==> config.mk <==
export PLATFORM = asap7
export DESIGN_NAME = counter_sequencer
export DESIGN_NICKNAME = d
export VERILOG_FILES = /design/src/rtl/counter_pkg.sv /design/src/rtl/mod_n_counter.sv /design/src/rtl/counter_sequencer.sv
export SDC_FILE = /design/constraint.sdc
export NUM_CORES = 1
export LEC_CHECK = 0
export ABC_AREA = 0
export BUFFER_PORTS_ARGS = -buffer_cell BUFx2_ASAP7_75t_R
export CORE_MARGIN = 1
export CORE_UTILIZATION = 55
export CORNER = BC
export CTS_CLUSTER_DIAMETER = 5
export CTS_CLUSTER_SIZE = 14
export DETAILED_ROUTE_END_ITERATION = 8
export GPL_ROUTABILITY_DRIVEN = 0
export PLACE_DENSITY = 0.87
export SKIP_CTS_REPAIR_TIMING = 1
export SYNTH_ARGS = -nofsm -noshare
export SYNTH_HDL_FRONTEND = slang
export SYNTH_SLANG_ARGS = --single-unit
==> constraint.sdc <==
# times in ps, capacitances in fF
create_clock -name clk -period 260 [get_ports clk]
set_input_delay 26 -clock clk [delete_from_list [all_inputs] [get_ports clk]]
set_output_delay 26 -clock clk [all_outputs]
set_load 2 [all_outputs]
==> src/rtl/counter_pkg.sv <==
// Shared encodings for the counter sequencer: FSM states, direction codes and
// the configuration that applies after reset.
package counter_pkg;

  typedef enum logic [1:0] {
    ST_IDLE = 2'd0,
    ST_RUN  = 2'd1,
    ST_HOLD = 2'd2,
    ST_DONE = 2'd3
  } state_t;

  localparam logic DIR_UP   = 1'b0;
  localparam logic DIR_DOWN = 1'b1;

  // Reset config is a plain full-range up counter. mod=0 encodes 2^WIDTH and
  // start=0, so both are written as '0 at the use site.
  localparam logic RST_CFG_DIR    = DIR_UP;
  localparam logic RST_CFG_RELOAD = 1'b1;

endpackage

==> src/rtl/mod_n_counter.sv <==
// Mod-M up/down counter datapath. mod carries the effective modulus M
// (1..2^WIDTH) one bit wider than q, so 2^WIDTH is representable.
module mod_n_counter
  import counter_pkg::*;
#(
  parameter int WIDTH = 3
) (
  input  logic             clk,
  input  logic             rst,
  input  logic             load,
  input  logic [WIDTH-1:0] load_val,
  input  logic             en,
  input  logic             dir,
  input  logic [WIDTH:0]   mod,
  output logic [WIDTH-1:0] q,
  output logic             at_term
);

  logic [WIDTH-1:0] r_q;
  logic [WIDTH:0]   w_q_ext;
  logic [WIDTH:0]   w_last;
  logic [WIDTH-1:0] w_next;

  assign w_q_ext = {1'b0, r_q};
  assign w_last  = mod - (WIDTH+1)'(1);
  assign q       = r_q;

  always_comb begin
    at_term = 1'b0;
    w_next  = r_q;
    if (dir == DIR_UP) begin
      at_term = (w_q_ext == w_last);
      w_next  = at_term ? '0 : r_q + 1'b1;
    end else begin
      at_term = (r_q == '0);
      w_next  = at_term ? w_last[WIDTH-1:0] : r_q - 1'b1;
    end
  end

  always_ff @(posedge clk or posedge rst) begin
    if (rst)       r_q <= '0;
    else if (load) r_q <= load_val;
    else if (en)   r_q <= w_next;
  end

endmodule

==> src/rtl/counter_sequencer.sv <==
// Sequencer around mod_n_counter: config handshake, start/stop/clear commands,
// terminal-count and one-shot done reporting. dbg_state mirrors the FSM.
// Handshake: a config offer transfers on an edge where cfg_valid && cfg_ready;
// cfg_ready is high only in IDLE, so the source must hold its offer until then.
module counter_sequencer
  import counter_pkg::*;
#(
  parameter int WIDTH = 3
) (
  input  logic             clk,
  input  logic             rst,
  input  logic             cfg_valid,
  output logic             cfg_ready,
  input  logic [WIDTH-1:0] cfg_mod,
  input  logic             cfg_dir,
  input  logic             cfg_reload,
  input  logic [WIDTH-1:0] cfg_start,
  input  logic             start,
  input  logic             stop,
  input  logic             clear,
  output logic [WIDTH-1:0] q,
  output logic             busy,
  output logic             tc,
  output logic             done,
  output logic [1:0]       dbg_state
);

  state_t           r_state;
  logic [WIDTH-1:0] r_mod;
  logic             r_dir;
  logic             r_reload;
  logic [WIDTH-1:0] r_start_val;

  logic             w_cfg_hs;
  logic [WIDTH-1:0] w_sel_mod;
  logic             w_sel_dir;
  logic [WIDTH-1:0] w_sel_start;
  logic [WIDTH:0]   w_sel_m;
  logic [WIDTH:0]   w_run_m;
  logic [WIDTH-1:0] w_clamp;
  logic             w_start_cmd;
  logic             w_load;
  logic [WIDTH-1:0] w_load_val;
  logic             w_en;
  logic             w_at_term;

  function automatic logic [WIDTH:0] eff_mod(input logic [WIDTH-1:0] m);
    return (m == '0) ? {1'b1, {WIDTH{1'b0}}} : {1'b0, m};
  endfunction

  // A start in the same cycle as the handshake must see the incoming config.
  assign w_cfg_hs    = cfg_valid && (r_state == ST_IDLE);
  assign w_sel_mod   = w_cfg_hs ? cfg_mod   : r_mod;
  assign w_sel_dir   = w_cfg_hs ? cfg_dir   : r_dir;
  assign w_sel_start = w_cfg_hs ? cfg_start : r_start_val;
  assign w_sel_m     = eff_mod(w_sel_mod);
  assign w_run_m     = eff_mod(r_mod);

  always_comb begin
    w_clamp = w_sel_start;
    if ({1'b0, w_sel_start} >= w_sel_m) begin
      if (w_sel_dir == DIR_UP) w_clamp = '0;
      else                     w_clamp = w_sel_m[WIDTH-1:0] - 1'b1;
    end
  end

  assign w_start_cmd = (r_state == ST_IDLE) && start && !clear;
  assign w_load      = clear || w_start_cmd;
  assign w_load_val  = clear ? '0 : w_clamp;
  // One-shot completion holds q at the terminal value instead of wrapping.
  assign w_en        = (r_state == ST_RUN) && !clear && !stop &&
                       !(!r_reload && w_at_term);

  mod_n_counter #(.WIDTH(WIDTH)) u_counter (
    .clk      (clk),
    .rst      (rst),
    .load     (w_load),
    .load_val (w_load_val),
    .en       (w_en),
    .dir      (r_dir),
    .mod      (w_run_m),
    .q        (q),
    .at_term  (w_at_term)
  );

  always_ff @(posedge clk or posedge rst) begin
    if (rst) begin
      r_state     <= ST_IDLE;
      r_mod       <= '0;
      r_dir       <= RST_CFG_DIR;
      r_reload    <= RST_CFG_RELOAD;
      r_start_val <= '0;
    end else begin
      if (w_cfg_hs) begin
        r_mod       <= cfg_mod;
        r_dir       <= cfg_dir;
        r_reload    <= cfg_reload;
        r_start_val <= cfg_start;
      end
      case (r_state)
        ST_IDLE: if (w_start_cmd) r_state <= ST_RUN;
        ST_RUN: begin
          if (clear)                        r_state <= ST_IDLE;
          else if (stop)                    r_state <= ST_HOLD;
          else if (!r_reload && w_at_term)  r_state <= ST_DONE;
        end
        ST_HOLD: begin
          if (clear)             r_state <= ST_IDLE;
          else if (!stop && start) r_state <= ST_RUN;
        end
        default: r_state <= ST_IDLE;
      endcase
    end
  end

  assign cfg_ready = (r_state == ST_IDLE);
  assign busy      = (r_state == ST_RUN) || (r_state == ST_HOLD);
  assign tc        = (r_state == ST_RUN) && w_at_term;
  assign done      = (r_state == ST_DONE);
  assign dbg_state = r_state;

endmodule

==> results.txt, run 1 <==
The via count of the first global-routing pass is between 1000 and 1500. The number of buffers and inverters on the critical path is 1. The simple-gate area share of the yosys netlist came out at 0.283.

For this block, the via count after detailed routing is 1460. The final critical-path required period came out at 247 ps. The largest single stage delay on the critical path is between 60 and 70 ps. Setup repair after global routing left no endpoint under its margin. The cell sitting at the root of the clock tree is a BUFx2. The final routed wirelength across all metal layers came out at 354 um. The initial core utilization is 0.566. The number of antenna repair diodes came out at 0.

The number of violations of the max-capacitance limit came out at 0. Of the post-synthesis cell area, the dominant cell type holds 0.268. The first detailed-routing pass took 3 iterations. Across the VDD grid, the largest voltage drop is ~8000 uV. The async set-or-reset flop fraction in the synthesized netlist came out at 1.00. The cell count after synthesis came out at 149. The endpoint arrival time on the critical path came out at 265 ps. Global routing finished with a remaining overflow of 0. The half-perimeter wire length after placement is 304 um.

The static power due to leakage is between 10 and 15 nW. Counting buffers and inverters, the worst setup path is 8 cells deep. The filler cells instantiated in the layout total 180. The count of endpoints failing setup in the final report is 0. The library cell with the largest summed area after synthesis is DFFASRHQNx1. The wire length on M4 is approximately 33 um.

The area share of xor/xnor cells in the synthesized design is 0.0523. The first global-routing pass estimated between 600 and 700 um of wire. For this design, the slowest cell found on the critical path is DFFASRHQNx1.

A synthesized cell averages between 0.1 and 0.15 sq um. The terminus of the critical flop-to-flop path is u_counter.q[0]$_DFFE_PP0P_. The endpoint class of the critical path is a flip-flop. For this design the top-level I/O count stands at 23. Counting along the longest clock path gives a buffer depth of 2. The instance count along the most critical hold path is 2. The count of nets after finishing came out at 200. The data required time of the worst path came out at around 280 ps. The routed length on M3 is about 190 um. The combined area of the multi-input logic cells is around 11 sq um. The sequential cell area in the final layout came out at ~4.9 sq um.

For flop-to-flop paths, the worst setup slack is about 13 ps. For this design, the sink count on the clock tree is 13. The total area inside the core boundary comes to approximately 32 sq um. The sum of internal, switching and leakage power came out at around 350 uW. The family with the most delay on the worst path is simple AND/OR/NAND/NOR gates. The run finished with clean final reports. The aggregate negative setup slack came out at 0 ps. The fraction of layout cells with a size suffix above 1 came out at 0.378. The pin count of the biggest net entering global routing is 14. Clock skew on the completed layout was measured at 2.54 ps. The latest clock arrival within the worst-skew pair is ~31 ps. Dividing total power by cell area gives a power density of 16300 mW/mm^2. The iteration-0 DRC count of the detailed router is 36. The fraction of the yosys area taken by sequential cells is 0.268. The tightest min-delay check is of the primary input to flip-flop type. The count of input and output buffers is 22. The share of synthesized cell area in full adder, half adder and majority cells came out at 0. The maximum clock frequency is about 4000 MHz.

In the routed layout, each cell is associated on average with a via count of approximately 6.4. The CTS clock-pin slew for the worst setup and hold paths is between 15 and 20 ps. The count of endpoints failing hold in the final timing report was 0. The post-detailed-route wirelength per cell came out at around 1.6 um. The share of the clock period used by the worst path is 0.950. The area of the die is 60.5 sq um.

Sorting the synthesized cells by area gives the leading types as DFFASRHQNx1, AND4x1, INVx1. Summing every instance area after synthesis gives approximately 18 sq um. The number of clock buffers inserted by TritonCTS is 3. Among all flip-flop cells after synthesis, the most frequent one is DFFASRHQNx1.

The DRC violation count after routing came out at 0. The height of the chip is about 7.8 um. The flip-flop and latch count after synthesis came out at 13.

After detailed routing, the wire length on M2 is between 100 and 150 um. The critical path goes through NAND3x2 -> AOI21x1 -> INVx1 -> OR3x1 -> AND4x1 -> AND3x1 -> AO21x1 -> AO221x2. The number of levels the H-tree was split into came out at 1. In this run the core area contains 21 standard-cell rows.

The number of cells on the worst reg-to-reg path came out at 8. The number of antenna-violating nets in the routed design is 0. The post-synthesis cell type count came out at 36. STA classifies the critical path startpoint as a flip-flop. The headroom to the max-slew limit is 0.748. The worst hold path begins at cfg_reload. The chip width came out at 7.78 um. The largest driver fanout on the critical path is 12. By area, the combinational part of the netlist is dominated by simple AND/OR/NAND/NOR gates.

The total track usage came out at 0.0768. Routed signal wires occupy layers up through M5. The total count of max-transition violations in the final report is 0. The TritonCTS clock tree is built. The signed area change from the synthesized netlist to the final layout came out at 17.8%.

For this run, the number of Yosys warnings is 1. In this run the critical register-to-register path is launched from dbg_state[0]$_DFFE_PP0P_. The path with the worst hold slack has its endpoint at r_reload$_DFFE_PP1P_.

By startpoint and endpoint, the worst setup path is classified as flip-flop to flip-flop. The compound-gate portion of the synthesized area is 0.275. The actual slew at the worst max-slew pin is 80.6 ps.
==> Yosys cell counts (2+ instances only) <==
cell,number
OR3x2,2
BUFx2,5
XOR2x2,3
OR2x2,3
AO21x2,2
OR4x1,2
OAI21x1,5
AND4x1,11
AND5x1,2
OA211x2,5
DFFASRHQNx1,13
NOR2x1,2
AOI21x1,5
BUFx6f,4
INVx2,2
OR3x1,6
AO21x1,10
INVx1,21
AND3x1,6
XNOR2x2,3
AND2x2,7
AO221x1,6
NAND2x1,9
OA21x2,3
==> area by class of cell <==
| type | instances | area share |
|---|---|---|
| Multi-Input combinational cell | 101 | 0.518 |
| Sequential cell | 13 | 0.227 |
| Timing Repair Buffer | 31 | 0.110 |
| Tap cell | 42 | 0.0565 |
| Inverter | 23 | 0.0478 |
| Tie cell | 13 | 0.0262 |
| Clock buffer | 4 | 0.0135 |
==> cell families after synthesis <==
family | after synthesis
AND/OR/NAND/NOR | 53
other | 1
flip-flops | 13
AO/OA/AOI/OAI | 42
XOR/XNOR | 6
buffers and inverters | 34
==> metal layers <==
layer,vias to the layer above,global-route usage
M4,15,0.0217
M5,0,0.0174
M6,0,0
M7,-,0
M3,86,0.173
M2,774,0.159
M1,585,-
==> worst max path at each step <==
stage,from,end,slack (ps)
finish,dbg_state[0]$_DFFE_PP0P_,u_counter.q[0]$_DFFE_PP0P_,13
global placement,dbg_state[0]$_DFFE_PP0P_,u_counter.q[0]$_DFFE_PP0P_,21
CTS,r_mod[1]$_DFF_PP0_,tc,4
floorplan,dbg_state[0]$_DFFE_PP0P_,u_counter.q[0]$_DFFE_PP0P_,22
detailed placement,dbg_state[1]$_DFFE_PP0P_,u_counter.q[0]$_DFFE_PP0P_,16
global route,dbg_state[0]$_DFFE_PP0P_,u_counter.q[0]$_DFFE_PP0P_,3
==> registers in the layout (all words and copies together), names as in the netlist <==
name         cells
r_mod            3
r_start_val      3
u_counter.q      3
dbg_state        2
r_dir            1
r_reload         1
==> placed cells by master (no fill, tap or decap), drive strengths merged, types with 5 or more instances in the layout <==
cell and count:
OA211 5, OR3 8, NAND2 9, AOI21 5, AND3 7, DFFASRHQN 13
AO21 12, BUF 35, AO221 7, AND2 7, OAI21 5, AND4 11
INV 23, TIEHI 13
==> worst reg2reg max path, stage delays in order, from the launching register on <==
cell	delay [ps]
DFFASRHQNx1	68
NAND3x2	37
AOI21x1	20
INVx1	16
OR3x1	14
AND4x1	26
AND3x1	20
AO21x1	12
AO221x2	23
==> through the flow <==
| stage | cell area, sq um | hold WS (ps) | std cells | setup WS, ps | utilization |
|---|---|---|---|---|---|
| after floorplan | 18.9 | 29.0 | 161 | 22.2 | - |
| after global placement | 21.1 | 42.8 | 220 | 21.0 | 0.650 |
| after detailed placement | 21.1 | 42.9 | 220 | 15.6 | 0.650 |
| after CTS | 21.4 | 8.86 | 224 | 3.91 | 0.659 |
| after global routing | 21.7 | 7.92 | 227 | 3.36 | 0.668 |
| final | 21.7 | 9.01 | 227 | 13.0 | 0.668 |
==> where the power goes <==
group / leakage (nW) / total, mW / switching, mW / internal, mW
clock: 0.174 / 0.0449 / 0.0244 / 0.0205
combinational: 9.92 / 0.213 / 0.107 / 0.107
sequential: 1.48 / 0.0952 / 0.0173 / 0.0779
Power figures use the tool's default switching activity.
==> run 2, diff against run 1 <==
--- a/config.mk
+++ b/config.mk
@@ -8,13 +8,13 @@
 export ABC_AREA = 0
 export BUFFER_PORTS_ARGS = -buffer_cell BUFx2_ASAP7_75t_R
 export CORE_MARGIN = 1
-export CORE_UTILIZATION = 55
+export CORE_UTILIZATION = 45
 export CORNER = BC
 export CTS_CLUSTER_DIAMETER = 5
 export CTS_CLUSTER_SIZE = 14
 export DETAILED_ROUTE_END_ITERATION = 8
 export GPL_ROUTABILITY_DRIVEN = 0
-export PLACE_DENSITY = 0.87
+export PLACE_DENSITY = 0.75
 export SKIP_CTS_REPAIR_TIMING = 1
 export SYNTH_ARGS = -nofsm -noshare
 export SYNTH_HDL_FRONTEND = slang
==> results.txt, run 2 (synthesized netlist as in run 1, its figures left out) <==
The flow ran to the end, and the final reports show no timing, DRC or antenna violations. The pin count of the biggest net entering global routing came out at 14 (unchanged). The static power due to leakage is 11.6 nW (unchanged).

The number of antenna repair diodes is 0 (unchanged). The count of standard-cell rows is 23 (+9.5%). The total buffers and inverters traversed by the critical path came out at 2 (+1). The total clock sinks came to 13 (unchanged). Among cell families on the critical path, the largest total delay comes from simple AND/OR/NAND/NOR gates. The headroom to the max-slew limit is 0.740 (-0.00785). The worst setup path is captured at a flip-flop.

The number of violations of the max-capacitance limit came to 0 (unchanged). The post-detailed-route wirelength per cell is 1.64 um (+5.2%). The fraction of layout cells with a size suffix above 1 is 0.378 (unchanged).

In this run the clock root is driven by a BUFx2. The area of the die came to 70.4 sq um (+16%). The core region area is 39.2 sq um (+21%).

The DRC violation count after routing is 0 (unchanged). The startpoint of the tightest hold check path is cfg_reload. The number of antenna-violating nets in the routed design is 0 (unchanged). The library cells used most frequently in the layout, excluding fill and tap cells, are BUFx2, INVx1, DFFASRHQNx1, TIEHIx1, AND4x1. The total count of max-transition violations in the final report is 0 (unchanged).

The number of placed cells counting well taps is 224 (+1.8%). From synthesis to final layout, the design area changed by 18.5%. The count of endpoints failing setup in the final report is 0 (unchanged).

For this design, the slowest cell found on the critical path is DFFASRHQNx1. The clock tree buffer depth is 2 (unchanged). The maximum clock frequency is 4010 MHz (-0.87%).

The M2 usage in global routing is 0.137 (-0.0217). The number of cells on the worst reg-to-reg path is 9 (+1). The initial core utilization is 0.469 (-0.0979). The half-perimeter wire length after placement came out at 317 um (+4.3%).

The count of endpoints failing hold in the final timing report came out at 0 (unchanged). The via count of the first global-routing pass is 1424 (+2.4%). The critical path goes through BUFx3 -> AND4x1 -> AOI21x1 -> INVx2 -> OR3x1 -> AND4x1 -> AND4x1 -> AO221x1 -> OA21x2. The count of input and output buffers is 22 (unchanged).

The commonest non-fill, non-tap cell in the layout is BUFx2. The latest clock arrival within the worst-skew pair came to 31 ps (about the same). The final critical-path required period came to 249 ps (+2.18 ps). The CTS clock-pin slew for the worst setup and hold paths came to 17 ps (about the same). The global-route congestion overflow total is 0 (unchanged). The instance count along the most critical hold path came out at 2 (unchanged). The startpoint of the lowest-slack register-to-register path is dbg_state[1]$_DFFE_PP0P_.

The share of the clock period used by the worst path came out at 0.958 (+0.00838). The first-pass GRT wire length came out at 625 um (+3.0%). The global-route M3 utilization came out at 0.164 (-0.00900). The first-pass iteration count of the detailed router is 3 (unchanged).

The number of levels the H-tree was split into is 1 (unchanged). The largest stage delay on the critical path is 65 ps (-3 ps). After global routing, the most crowded layer is M3. The total track usage is 0.0700 (-0.00680). The instance count on the critical path came out at 9 (+1). Setup repair after global routing left no endpoint under its margin. The ratio of total power to cell area is 16300 mW/mm^2 (-0.22%). The data required time of the worst path came to 279 ps (about the same). The iteration-0 DRC count of the detailed router is 41 (+14%).

The start point of the critical path is dbg_state[1]$_DFFE_PP0P_. The worst setup path is of the flip-flop to flip-flop kind. The ratio of routed vias to standard cells is 6.42 (-0.12%). The tightest min-delay check is of the primary input to flip-flop type.

The final routed wirelength across all metal layers came to 379 um (+7.1%). The largest driver fanout on the critical path is 8 (-4). The worst clock skew is 2.22 ps (-0.316 ps). The M4 global-route usage came out at 0.0222 (+0.000500). The worst setup path is launched from a flip-flop. The height of the chip is 8.39 um (+7.8%). The number of clock buffers inserted by TritonCTS came out at 3 (unchanged). The peak supply drop came out at 3650 uV (-55%). The total number of vias was 1484 (+1.6%). The endpoint arrival time on the critical path came out at 268 ps (+2 ps). The final design area excluding fillers came out at 21.8 sq um (+0.54%). The count of boundary I/O pins came out at 23 (unchanged).

The actual slew at the worst max-slew pin came out at 83.1 ps (+2.51 ps). The chip width is 8.39 um (+7.8%). The count of nets after finishing came out at 200 (unchanged).

The standard cell area after detailed placement is 21.2 sq um (+0.55%). The aggregate negative setup slack came out at 0 ps (unchanged). TritonCTS built the clock tree.

The number of standard cells in the layout, taps in and fillers out came out at 231 (+1.8%). The critical path's most frequent cell is AND4x1.
run 2: power by group:
| part | switching (mW) | internal, mW | leakage [nW] |
|---|---|---|---|
| clock network | 0.0240 | 0.0204 | 0.174 |
| registers | 0.0177 | 0.0779 | 1.48 |
| logic | 0.108 | 0.107 | 9.92 |
| total | 0.150 | 0.205 | 11.6 |
run 2: final timing paths:
kind | end | slack, ps
setup / recovery | u_counter.q[1]$_DFFE_PP0P_ | 11
hold / removal | r_reload$_DFFE_PP1P_ | 8
setup reg to reg | u_counter.q[1]$_DFFE_PP0P_ | 11
hold reg to reg | r_start_val[0]$_DFF_PP0_ | 55
max in group asynchronous | r_reload$_DFFE_PP1P_ | 210
min in group asynchronous | r_start_val[2]$_DFF_PP0_ | 10
run 2: routing by layer:
| metal | part of all wire | wire length, um |
|---|---|---|
| M6 | 0 | 0 |
| M3 | 0.54 | 206 |
| M4 | 0.090 | 34 |
| M2 | 0.34 | 128 |
| M7 | 0 | 0 |
| M5 | 0.024 | 9 |
run 2: area by class of cell:
cell class / count / area, sq um
Inverter: 23 / 1.04
Tie cell: 13 / 0.569
Multi-Input combinational cell: 101 / 11.2
Fill cell: 224 / 17.5
Tap cell: 46 / 1.34
Sequential cell: 13 / 4.93
Clock buffer: 4 / 0.292
Timing Repair Buffer: 31 / 2.39
run 2: metrics by stage:
stage	hold WS [ps]	setup WS [ps]	power [mW]	utilization
6_report	8.28	10.9	0.355	0.555
5_1_grt	7.31	4.64	0.367	0.555
4_1_cts	8.59	3.14	0.351	0.548
3_5_place_dp	42.9	13.1	0.307	0.541
3_3_place_gp	42.7	14.8	0.302	0.541
2_1_floorplan	29.0	22.2	0.280	-
==> run 3, diff against run 2 <==
--- a/config.mk
+++ b/config.mk
@@ -8,13 +8,13 @@
 export ABC_AREA = 0
 export BUFFER_PORTS_ARGS = -buffer_cell BUFx2_ASAP7_75t_R
 export CORE_MARGIN = 1
-export CORE_UTILIZATION = 45
+export CORE_UTILIZATION = 57
 export CORNER = BC
 export CTS_CLUSTER_DIAMETER = 5
 export CTS_CLUSTER_SIZE = 14
 export DETAILED_ROUTE_END_ITERATION = 8
 export GPL_ROUTABILITY_DRIVEN = 0
-export PLACE_DENSITY = 0.75
+export PLACE_DENSITY = 0.89
 export SKIP_CTS_REPAIR_TIMING = 1
 export SYNTH_ARGS = -nofsm -noshare
 export SYNTH_HDL_FRONTEND = slang
==> results.txt, run 3 (synthesized netlist as in run 1, its figures left out) <==
The flow ran to the end, and the final reports show no timing, DRC or antenna violations. The height of the chip is 7.68 um (-8.5%). The number of levels the H-tree was split into came out at 1 (unchanged). The total number of vias was 1463 (-1.4%). The initial core utilization came out at 0.606 (+0.138).

The iteration-0 DRC count of the detailed router came out at 36 (-12%). The final routed wirelength across all metal layers is 362 um (-4.5%). The instance count along the most critical hold path is 2 (unchanged). The path with the worst hold slack has its endpoint at r_reload$_DFFE_PP1P_. The ratio of total power to cell area was 16300 mW/mm^2 (+0.39%). The number of clock buffers inserted by TritonCTS came to 3 (unchanged). Leaving out fill and tap cells, the most frequent cell in the layout is BUFx2.

The half-perimeter wire length after placement is 296 um (-6.5%). The count of endpoints failing setup in the final report came out at 0 (unchanged). The number of placed cells counting well taps is 218 (-2.7%). The static power due to leakage is 11.6 nW (unchanged). The core region area came out at 30.3 sq um (-23%). The headroom to the max-slew limit came to 0.743 (+0.00218). The register-to-register setup slack came out at 13 ps (+2 ps). TritonCTS built the clock tree. The share of the clock period used by the worst path is 0.952 (-0.00652).

The endpoint arrival time on the critical path came out at 266 ps (-2 ps). The sum of internal, switching and leakage power is 353 uW (-0.42%). The number of antenna repair diodes came to 0 (unchanged).

Setup repair after global routing left no endpoint under its margin. The DRC violation count after routing is 0 (unchanged). The count of endpoints failing hold in the final timing report is 0 (unchanged). The latest clock arrival within the worst-skew pair came to 30 ps (about the same). The number of standard cells in the layout, taps in and fillers out came out at 225 (-2.6%). The post-route core utilization is 0.713 (+0.157).

The count of nets after finishing was 200 (unchanged). The count of input and output buffers is 22 (unchanged). The count of standard-cell rows came out at 20 (-13%). The total clock sinks is 13 (unchanged). The number of cells on the worst reg-to-reg path came to 7 (-2). The signed area change from the synthesized netlist to the final layout is 17.5%. The data required time of the worst path was 278 ps (about the same). The via count of the first global-routing pass came out at 1394 (-2.1%). The startpoint identified for the worst hold timing path is cfg_reload. The final worst hold slack came out at 9.02 ps (+0.743 ps).

The chip width is 7.68 um (-8.5%). The critical path startpoint category is a flip-flop. The startpoint of the lowest-slack register-to-register path is dbg_state[1]$_DFFE_PP0P_.

The path class of the lowest-slack min-delay path is primary input to flip-flop. The setup path with the least slack is of type flip-flop to flip-flop. The largest driver fanout on the critical path came to 12 (+4).

The peak supply drop is 9990 uV (+170%). The CTS clock-pin slew for the worst setup and hold paths came out at 17 ps (about the same). The aggregate negative setup slack came to 0 ps (unchanged).

The first-pass GRT wire length is 607 um (-2.9%). The endpoint class of the critical path is a flip-flop. The total track usage is 0.0791 (+0.00907). The global-route congestion overflow total is 0 (unchanged). The library cells used most frequently in the layout, excluding fill and tap cells, are BUFx2, INVx1, DFFASRHQNx1, TIEHIx1, AND4x1.

The count of boundary I/O pins came out at 23 (unchanged). The number of antenna-violating nets in the routed design is 0 (unchanged). The area of the die is 59.0 sq um (-16%). The number of violations of the max-capacitance limit is 0 (unchanged).

The terminus of the critical flop-to-flop path is u_counter.q[0]$_DFFE_PP0P_. The worst clock skew came out at 2.02 ps (-0.202 ps). The maximum clock frequency came out at 4040 MHz (+0.69%). The actual slew at the worst max-slew pin is 82.4 ps (-0.698 ps).

The first-pass iteration count of the detailed router came out at 4 (+1). The ratio of routed vias to standard cells came to 6.50 (+1.2%). The final critical-path required period is 247 ps (-1.70 ps).

The pin count of the biggest net entering global routing is 14 (unchanged). The fraction of layout cells with a size suffix above 1 came out at 0.378 (unchanged). The clock tree buffer depth came out at 2 (unchanged).

Clock tree synthesis selected as its root buffer the cell BUFx2. The post-detailed-route wirelength per cell came to 1.61 um (-1.9%). The total count of max-transition violations in the final report is 0 (unchanged).
==> run 3: cell counts in the layout (fill, tap and decap cells not counted) <==
No cell type changed its count.
==> run 3: layout make-up <==
type                            count  area [sq um]
Timing Repair Buffer               31          2.39
Inverter                           23          1.04
Tap cell                           40          1.17
Multi-Input combinational cell    101          11.2
Clock buffer                        4         0.292
Sequential cell                    13          4.93
Tie cell                           13         0.569
Fill cell                         179          8.72
==> run 3: how the worst max path moves through the flow <==
stage / start / endpoint / slack [ps]
6_report: dbg_state[1]$_DFFE_PP0P_ / u_counter.q[0]$_DFFE_PP0P_ / 13
3_5_place_dp: dbg_state[1]$_DFFE_PP0P_ / u_counter.q[0]$_DFFE_PP0P_ / 16
3_3_place_gp: dbg_state[0]$_DFFE_PP0P_ / u_counter.q[0]$_DFFE_PP0P_ / 21
2_1_floorplan: dbg_state[0]$_DFFE_PP0P_ / u_counter.q[0]$_DFFE_PP0P_ / 22
4_1_cts: r_mod[1]$_DFF_PP0_ / tc / 5
5_1_grt: dbg_state[0]$_DFFE_PP0P_ / u_counter.q[0]$_DFFE_PP0P_ / 6
==> run 3: layer usage <==
metal  GRT usage  part of all wire  wire length [um]  vias up
M7             0                 0                 0        -
M4        0.0261             0.097                35       18
M3         0.168              0.53               191       88
M5        0.0137             0.028                10        0
M1             -                 -                 -      585
M6             0                 0                 0        0
M2         0.175              0.35               125      772
==> run 3: critical path, cell delays in order (launching register included) <==
cell	delay, ps
DFFASRHQNx1	67
NAND3x2	38
AO21x2	29
AO31x2	18
AND4x1	27
AND3x1	19
AO21x1	11
AO221x2	23
==> run 3: metrics by stage <==
step                setup WS (ps)  instance area (sq um)
finish                       12.6                   21.6
global route                 5.60                   21.6
CTS                          4.86                   21.3
detailed placement           16.4                   21.1
global placement             20.9                   21.1
floorplan                    22.2                   18.9
==> run 3: power breakdown <==
group / switching (mW) / internal [mW] / total [mW] / leakage (nW)
registers: 0.0180 / 0.0780 / 0.0960 / 1.48
logic: 0.106 / 0.107 / 0.213 / 9.92
clock network: 0.0241 / 0.0205 / 0.0445 / 0.174
total: 0.148 / 0.205 / 0.353 / 11.6
